[src/rtl/dnn_mlp_seq_if.sv]
// Handshake/data bundle for the dnn_mlp_seq engine.
// master drives the request and consumes results; slave is the engine.
interface dnn_mlp_seq_if #(
  parameter int N_IN  = 4,
  parameter int N_HID = 4,
  parameter int N_OUT = 2,
  parameter int XW    = 7,
  parameter int WW    = 5,
  parameter int OW    = XW + WW + $clog2(N_IN) + WW + $clog2(N_HID)
);
  logic                       in_valid;
  logic                       in_ready;
  logic [N_IN*XW-1:0]         x_flat;
  logic [N_IN*N_HID*WW-1:0]   w1_flat;
  logic [N_HID*N_OUT*WW-1:0]  w2_flat;
  logic                       out_valid;
  logic                       out_ready;
  logic [N_OUT*OW-1:0]        out_flat;

  modport master (
    output in_valid, x_flat, w1_flat, w2_flat, out_ready,
    input  in_ready, out_valid, out_flat
  );

  modport slave (
    input  in_valid, x_flat, w1_flat, w2_flat, out_ready,
    output in_ready, out_valid, out_flat
  );
endinterface

[src/rtl/dnn_mlp_seq.sv]
// Two-layer MLP inference engine (N_IN -> N_HID -> N_OUT) built on LANES
// time-multiplexed signed MAC lanes shared by both layers.
// Optional macro DNN_HID_TAP_EN exposes the post-activation hidden layer
// (hid_flat) and a one-cycle hid_valid strobe on the first L2 cycle.

// One MAC lane: accumulates a*b; sum is the running total including the
// current product, so the writeback cycle needs no extra pipeline stage.
module dnn_mlp_lane #(
  parameter int AW  = 14,
  parameter int BW  = 5,
  parameter int ACW = 21
) (
  input  logic                  clk,
  input  logic                  rst_n,
  input  logic                  en,
  input  logic                  clr,
  input  logic signed [AW-1:0]  a,
  input  logic signed [BW-1:0]  b,
  output logic [ACW-1:0]        sum
);
  logic signed [AW+BW-1:0] prod;
  logic signed [ACW-1:0]   acc;

  assign prod = a * b;
  assign sum  = acc + ACW'(prod);

  // Accumulate while busy; the last term of a group restarts from zero.
  always_ff @(posedge clk or negedge rst_n) begin
    if (!rst_n)   acc <= '0;
    else if (en)  acc <= clr ? '0 : sum;
  end
endmodule

module dnn_mlp_seq #(
  parameter int N_IN  = 4,
  parameter int N_HID = 4,
  parameter int N_OUT = 2,
  parameter int XW    = 7,
  parameter int WW    = 5,
  parameter int LANES = 2,
  parameter int ACT   = 1,
  localparam int HW   = XW + WW + $clog2(N_IN),
  localparam int OW   = HW + WW + $clog2(N_HID)
) (
  input  logic             clk,
  input  logic             rst_n,
  dnn_mlp_seq_if.slave     bus
`ifdef DNN_HID_TAP_EN
  ,
  output logic [N_HID*HW-1:0] hid_flat,
  output logic                hid_valid
`endif
);
  localparam int G1   = N_HID / LANES;
  localparam int G2   = N_OUT / LANES;
  localparam int KMAX = (N_IN > N_HID) ? N_IN : N_HID;
  localparam int GMAX = (G1 > G2) ? G1 : G2;
  localparam int KW   = $clog2(KMAX + 1);
  localparam int GW   = $clog2(GMAX + 1);

  typedef enum logic [1:0] {IDLE, L1, L2, DONE} state_t;
  state_t state, state_nxt;

  logic [N_IN-1:0][XW-1:0]        x_q;
  logic [N_IN*N_HID-1:0][WW-1:0]  w1_q;
  logic [N_HID*N_OUT-1:0][WW-1:0] w2_q;
  logic [N_HID-1:0][HW-1:0]       hid_q, hid_nxt;
  logic [N_OUT-1:0][OW-1:0]       out_q;
  logic [KW-1:0]                  k_cnt;
  logic [GW-1:0]                  g_cnt;
  logic                           accept, busy, last_term, last_grp;
  logic                           l1_done, l2_done;
  logic signed [HW-1:0]           op_a;
  logic [LANES-1:0][WW-1:0]       op_b;
  logic [LANES-1:0][OW-1:0]       sum;

  function automatic logic [HW-1:0] act_fn(input logic [HW-1:0] v);
    if (ACT != 0) return v & ~{HW{v[HW-1]}};
    else          return v;
  endfunction

  assign accept  = bus.in_valid && bus.in_ready;
  assign busy    = (state == L1) || (state == L2);
  assign l1_done = (state == L1) && last_term && last_grp;
  assign l2_done = (state == L2) && last_term && last_grp;

  // Loop bounds depend on which layer is running.
  always_comb begin
    if (state == L2) begin
      last_term = (k_cnt == KW'(N_HID - 1));
      last_grp  = (g_cnt == GW'(G2 - 1));
    end else begin
      last_term = (k_cnt == KW'(N_IN - 1));
      last_grp  = (g_cnt == GW'(G1 - 1));
    end
  end

  // State register.
  always_ff @(posedge clk or negedge rst_n) begin
    if (!rst_n) state <= IDLE;
    else        state <= state_nxt;
  end

  // Next-state logic.
  always_comb begin
    state_nxt = state;
    case (state)
      IDLE:    if (accept)        state_nxt = L1;
      L1:      if (l1_done)       state_nxt = L2;
      L2:      if (l2_done)       state_nxt = DONE;
      DONE:    if (bus.out_ready) state_nxt = IDLE;
      default:                    state_nxt = IDLE;
    endcase
  end

  // Handshake outputs decoded from state.
  always_comb begin
    bus.in_ready  = 1'b0;
    bus.out_valid = 1'b0;
    case (state)
      IDLE:    bus.in_ready  = 1'b1;
      DONE:    bus.out_valid = 1'b1;
      default: ;
    endcase
  end

  // Capture the whole operand set on accept so the source may move on.
  always_ff @(posedge clk or negedge rst_n) begin
    if (!rst_n) begin
      x_q  <= '0;
      w1_q <= '0;
      w2_q <= '0;
    end else if (accept) begin
      x_q  <= bus.x_flat;
      w1_q <= bus.w1_flat;
      w2_q <= bus.w2_flat;
    end
  end

  // Term counter (inner) and group counter (outer), shared by both layers.
  always_ff @(posedge clk or negedge rst_n) begin
    if (!rst_n) begin
      k_cnt <= '0;
      g_cnt <= '0;
    end else if (accept) begin
      k_cnt <= '0;
      g_cnt <= '0;
    end else if (busy) begin
      if (last_term) begin
        k_cnt <= '0;
        g_cnt <= last_grp ? '0 : g_cnt + GW'(1);
      end else begin
        k_cnt <= k_cnt + KW'(1);
      end
    end
  end

  // Shared activation operand: x[k] in L1, hid[j] in L2.
  always_comb begin
    op_a = '0;
    if (state == L2) begin
      for (int j = 0; j < N_HID; j++)
        if (k_cnt == KW'(j)) op_a = hid_q[j];
    end else begin
      for (int i = 0; i < N_IN; i++)
        if (k_cnt == KW'(i)) op_a = HW'(signed'(x_q[i]));
    end
  end

  // Per-lane weight select for the current (group, term).
  always_comb begin
    op_b = '0;
    for (int l = 0; l < LANES; l++) begin
      if (state == L2) begin
        for (int g = 0; g < G2; g++)
          for (int j = 0; j < N_HID; j++)
            if (g_cnt == GW'(g) && k_cnt == KW'(j))
              op_b[l] = w2_q[j*N_OUT + g*LANES + l];
      end else begin
        for (int g = 0; g < G1; g++)
          for (int i = 0; i < N_IN; i++)
            if (g_cnt == GW'(g) && k_cnt == KW'(i))
              op_b[l] = w1_q[i*N_HID + g*LANES + l];
      end
    end
  end

  dnn_mlp_lane #(.AW(HW), .BW(WW), .ACW(OW)) u_lane [LANES-1:0] (
    .clk   (clk),
    .rst_n (rst_n),
    .en    (busy),
    .clr   (last_term),
    .a     (op_a),
    .b     (op_b),
    .sum   (sum)
  );

  // Hidden writeback: the finishing group's slots take the activated sums.
  always_comb begin
    hid_nxt = hid_q;
    if (state == L1 && last_term)
      for (int g = 0; g < G1; g++)
        if (g_cnt == GW'(g))
          for (int l = 0; l < LANES; l++)
            hid_nxt[g*LANES + l] = act_fn(sum[l][HW-1:0]);
  end

  // Hidden register update.
  always_ff @(posedge clk or negedge rst_n) begin
    if (!rst_n) hid_q <= '0;
    else        hid_q <= hid_nxt;
  end

  // Output register: written only when an L2 group completes.
  always_ff @(posedge clk or negedge rst_n) begin
    if (!rst_n) begin
      out_q <= '0;
    end else if (state == L2 && last_term) begin
      for (int g = 0; g < G2; g++)
        if (g_cnt == GW'(g))
          for (int l = 0; l < LANES; l++)
            out_q[g*LANES + l] <= sum[l];
    end
  end

  assign bus.out_flat = out_q;

`ifdef DNN_HID_TAP_EN
  // Snapshot of the full hidden layer at L1 completion; strobe marks first L2 cycle.
  always_ff @(posedge clk or negedge rst_n) begin
    if (!rst_n) begin
      hid_flat  <= '0;
      hid_valid <= 1'b0;
    end else begin
      hid_valid <= l1_done;
      if (l1_done) hid_flat <= hid_nxt;
    end
  end
`endif
endmodule
[src/flat_wrapper.sv]
// flat-port wrapper written by rule: the top's interface ports become plain ports
module dnn_mlp_seq_flat 
#(
  parameter int N_IN  = 4,
  parameter int N_HID = 4,
  parameter int N_OUT = 2,
  parameter int XW    = 7,
  parameter int WW    = 5,
  parameter int LANES = 2,
  parameter int ACT   = 1,
  localparam int HW   = XW + WW + $clog2(N_IN),
  localparam int OW   = HW + WW + $clog2(N_HID)
)
  (clk, rst_n, bus_in_valid, bus_x_flat, bus_w1_flat, bus_w2_flat, bus_out_ready, bus_in_ready, bus_out_valid, bus_out_flat);
  dnn_mlp_seq_if #(.N_IN(N_IN), .N_HID(N_HID), .N_OUT(N_OUT), .XW(XW), .WW(WW)) bus_i ();
  input  logic clk;
  input  logic rst_n;
  input wire logic [$bits(bus_i.in_valid)-1:0] bus_in_valid;
  input wire logic [$bits(bus_i.x_flat)-1:0] bus_x_flat;
  input wire logic [$bits(bus_i.w1_flat)-1:0] bus_w1_flat;
  input wire logic [$bits(bus_i.w2_flat)-1:0] bus_w2_flat;
  input wire logic [$bits(bus_i.out_ready)-1:0] bus_out_ready;
  output wire logic [$bits(bus_i.in_ready)-1:0] bus_in_ready;
  output wire logic [$bits(bus_i.out_valid)-1:0] bus_out_valid;
  output wire logic [$bits(bus_i.out_flat)-1:0] bus_out_flat;
  assign bus_i.in_valid = bus_in_valid;
  assign bus_i.x_flat = bus_x_flat;
  assign bus_i.w1_flat = bus_w1_flat;
  assign bus_i.w2_flat = bus_w2_flat;
  assign bus_i.out_ready = bus_out_ready;
  assign bus_in_ready = bus_i.in_ready;
  assign bus_out_valid = bus_i.out_valid;
  assign bus_out_flat = bus_i.out_flat;
  dnn_mlp_seq #(.N_IN(N_IN), .N_HID(N_HID), .N_OUT(N_OUT), .XW(XW), .WW(WW), .LANES(LANES), .ACT(ACT)) u_core (.clk(clk), .rst_n(rst_n), .bus(bus_i));
endmodule
[config.mk]
export PLATFORM = ihp-sg13g2
export DESIGN_NAME = dnn_mlp_seq_flat
export DESIGN_NICKNAME = d
export VERILOG_FILES = /design/src/rtl/dnn_mlp_seq_if.sv /design/src/rtl/dnn_mlp_seq.sv /design/src/flat_wrapper.sv
export SDC_FILE = /design/constraint.sdc
export NUM_CORES = 1
export LEC_CHECK = 0
export ABC_AREA = 0
export BUFFER_PORTS_ARGS = -buffer_cell sg13g2_buf_1
export CORE_MARGIN = 30
export CORE_UTILIZATION = 25
export CTS_BUF_LIST = sg13g2_buf_16
export CTS_CLUSTER_DIAMETER = 120
export DETAILED_ROUTE_END_ITERATION = 10
export PLACE_DENSITY = 0.4
export SLEW_MARGIN = 15
export SYNTH_ARGS = -nofsm -noshare
export SYNTH_HDL_FRONTEND = slang
export SYNTH_HIERARCHICAL = 1
export SYNTH_SLANG_ARGS = --single-unit
[constraint.sdc]
create_clock -name clk -period 7.5 [get_ports clk]
set_input_delay 1.5 -clock clk [delete_from_list [all_inputs] [get_ports clk]]
set_output_delay 1.5 -clock clk [all_outputs]
set_load 0.1 [all_outputs]
==> reports/qor.csv <==
metric,value,unit
cts_num_sinks,291,
avgSynthCellArea,15.5,sq um
synth_area,40600,sq um
htree_levels,3,
required,7.67,ns
coreArea,161000,sq um
root_buffer,buf_16,
rows,106,
crit_buf_inv,8,
chipWidth,463,um
outcome,"finished, final reports clean",
drc_errors,0,
grt_pass1_wl,147000,um
grt_setup_unrepaired,false,
firstDrtPassIters,5,
finalWorstPathRequiredPeriod,5.34,ns
cpMostUsedCell,buf_1,
clock_path_buffers,3,
clock_skew,0.0178,ns
path_max_fanout,8,
path_depth,26,
antenna_found_initial,0,
tns,0,ns
synthTopCellsByArea,"dfrbpq_1 (35%), mux2_1 (10%), xnor2_1 (7.4%)",
ys_ff_latch,291,
yosys.cell_types.count,37,
antenna_cells,0,
whs_path_depth,2,
initial_core_util,0.252,
fmax,187,MHz
drv_fanout,0,
ant_nets,0,
layout-drive-gt1-share,0.0335,
place.gp.congestion,0.550,
drtIter0Drc,889,
cp_top_family,buffers and inverters,
tap_cells,0,
synthCells,2615,
clock_latency,0.30,ns
layout_common_cells,"buf_1 (412), nand2_1 (340), dfrbpq_1 (291)",
path_clk_slew,0.03,ns
dp_slack,2.05,ns
setup_viol,0,
min_from,u_core/hid_q[22],
avgRoutedWirePerCell,34.2,um
nets,3027,
area_growth_syn_to_layout,7.68,%
crit_type,reg -> reg,
track_usage,0.0589,
yosys_warnings,6,
layout_commonest_cell,buf_1,
grt_pass1_vias,19715,
io_buffers,195,
postCtsSetupRepairBufs,0,
cp_slowest_cell,a21oi_1,
synth_top_area_frac,0.351,
dieArea,214000,sq um
setup_ws,2.16,ns
holdBufCountCts,0,
ios,196,
slew_headroom,0.745,
maxCapViolCount,0,
viasPerCell,6.50,
drv_slew,0,
reg2regPathDepth,26,
timing.final.hold_violations,0,
num_vias,18787,
cts-resized-gates,0,
reg2reg_from,u_core/k_cnt[1],
critPathMaxStageDelay,0.38,ns
place_hpwl,81300,um
synth_top_area_cell,dfrbpq_1,
arrival,5.51,ns
numCtsBuffers,50,
period_share,0.712,
seq_area_frac_synth,0.351,
end_kind,flip-flop,
startpoint,u_core/k_cnt[1],
crit_path_start_kind,flip-flop,
cts_tree,built,
grt.overflow.total,0,
synth_nets,2767,
grt_max_degree,9,
wl,98900,um
hp-class,reg -> reg,
worstMarginPinSlew,0.640,ns
fp.dieH,463,um
## registers in the layout, indices dropped and copies added, names as in the netlist
signal and count:
u_core/state 2, u_core/w2_q 40, u_core/k_cnt 3, u_core/bus.out_flat 42
u_core/x_q 28, u_core/u_lane/acc 42, u_core/g_cnt 2, u_core/w1_q 80
u_core/hid_q 52
## worst min-delay path, stage by stage (launching register included)
cell	delay [ns]
dfrbpq_1	0.17
nand2_1	0.04
o21ai_1	0.04
## stage by stage
step                hold WS, ns  area [sq um]  instances  utilization
CTS                       0.287         43700       2892        0.271
global placement          0.278         40900       2823        0.254
detailed placement        0.280         40900       2823        0.254
finish                    0.284         43700       2892        0.271
floorplan                 0.262         40600       2615            -
global route              0.297         43700       2892        0.271
## worst paths after layout
check                                           to  slack (ns)
setup / recovery                  u_core/hid_q[31]        2.16
hold / removal                    u_core/hid_q[22]        0.28
setup reg to reg                  u_core/hid_q[31]        2.16
hold reg to reg                   u_core/hid_q[22]        0.28
max in group asynchronous  u_core/bus.out_flat[31]        4.53
min in group asynchronous  u_core/u_lane[0]/acc[3]        1.67
## cell type report
| class | count | area [sq um] |
|---|---|---|
| clock buffers | 60 | 2720 |
| clock inverters | 9 | 72.6 |
| repair buffers | 413 | 3000 |
| inverters | 67 | 365 |
| flip-flops and latches | 291 | 14300 |
| fillers | 10933 | 117000 |
| multi-input cells | 2052 | 23300 |
## cells in the mapped netlist
library cell	instances
nor2_2	4
nand4_1	37
buf_16	6
and3_1	12
nand3b_1	16
xor2_1	93
nand2b_2	2
buf_8	41
dfrbpq_1	291
a22oi_1	37
nor2b_2	1
nand3_1	67
xnor2_1	207
nor3_2	3
nor3_1	47
a221oi_1	34
and2_1	61
mux4_1	38
a21oi_1	119
buf_2	40
nand2_2	17
nor2_1	182
nor4_1	14
buf_4	30
and4_1	7
nor2b_1	66
or4_1	4
a21o_1	56
nand2b_1	72
buf_1	88
o21ai_1	238
mux2_1	226
a21oi_2	2
inv_1	67
or3_1	8
or2_1	42
nand2_1	340
## routing by layer
layer   routed length [um]  vias up  GRT usage
Metal1                   -     9722          -
Metal2               49100     8774      0.132
Metal3               47900      287      0.104
Metal4                1820        4    0.00141
Metal5                  18        -          0
## cell families after synthesis
group           Yosys count  synth area share
compound gates          486             0.120
xor+xnor                300             0.107
buf+inv                 272            0.0749
flops                   291             0.351
mux                     264             0.137
simple gates           1002             0.210
Power is not shown: default switching activity piles up to over one toggle a cycle in this logic, so the estimate is an artifact.
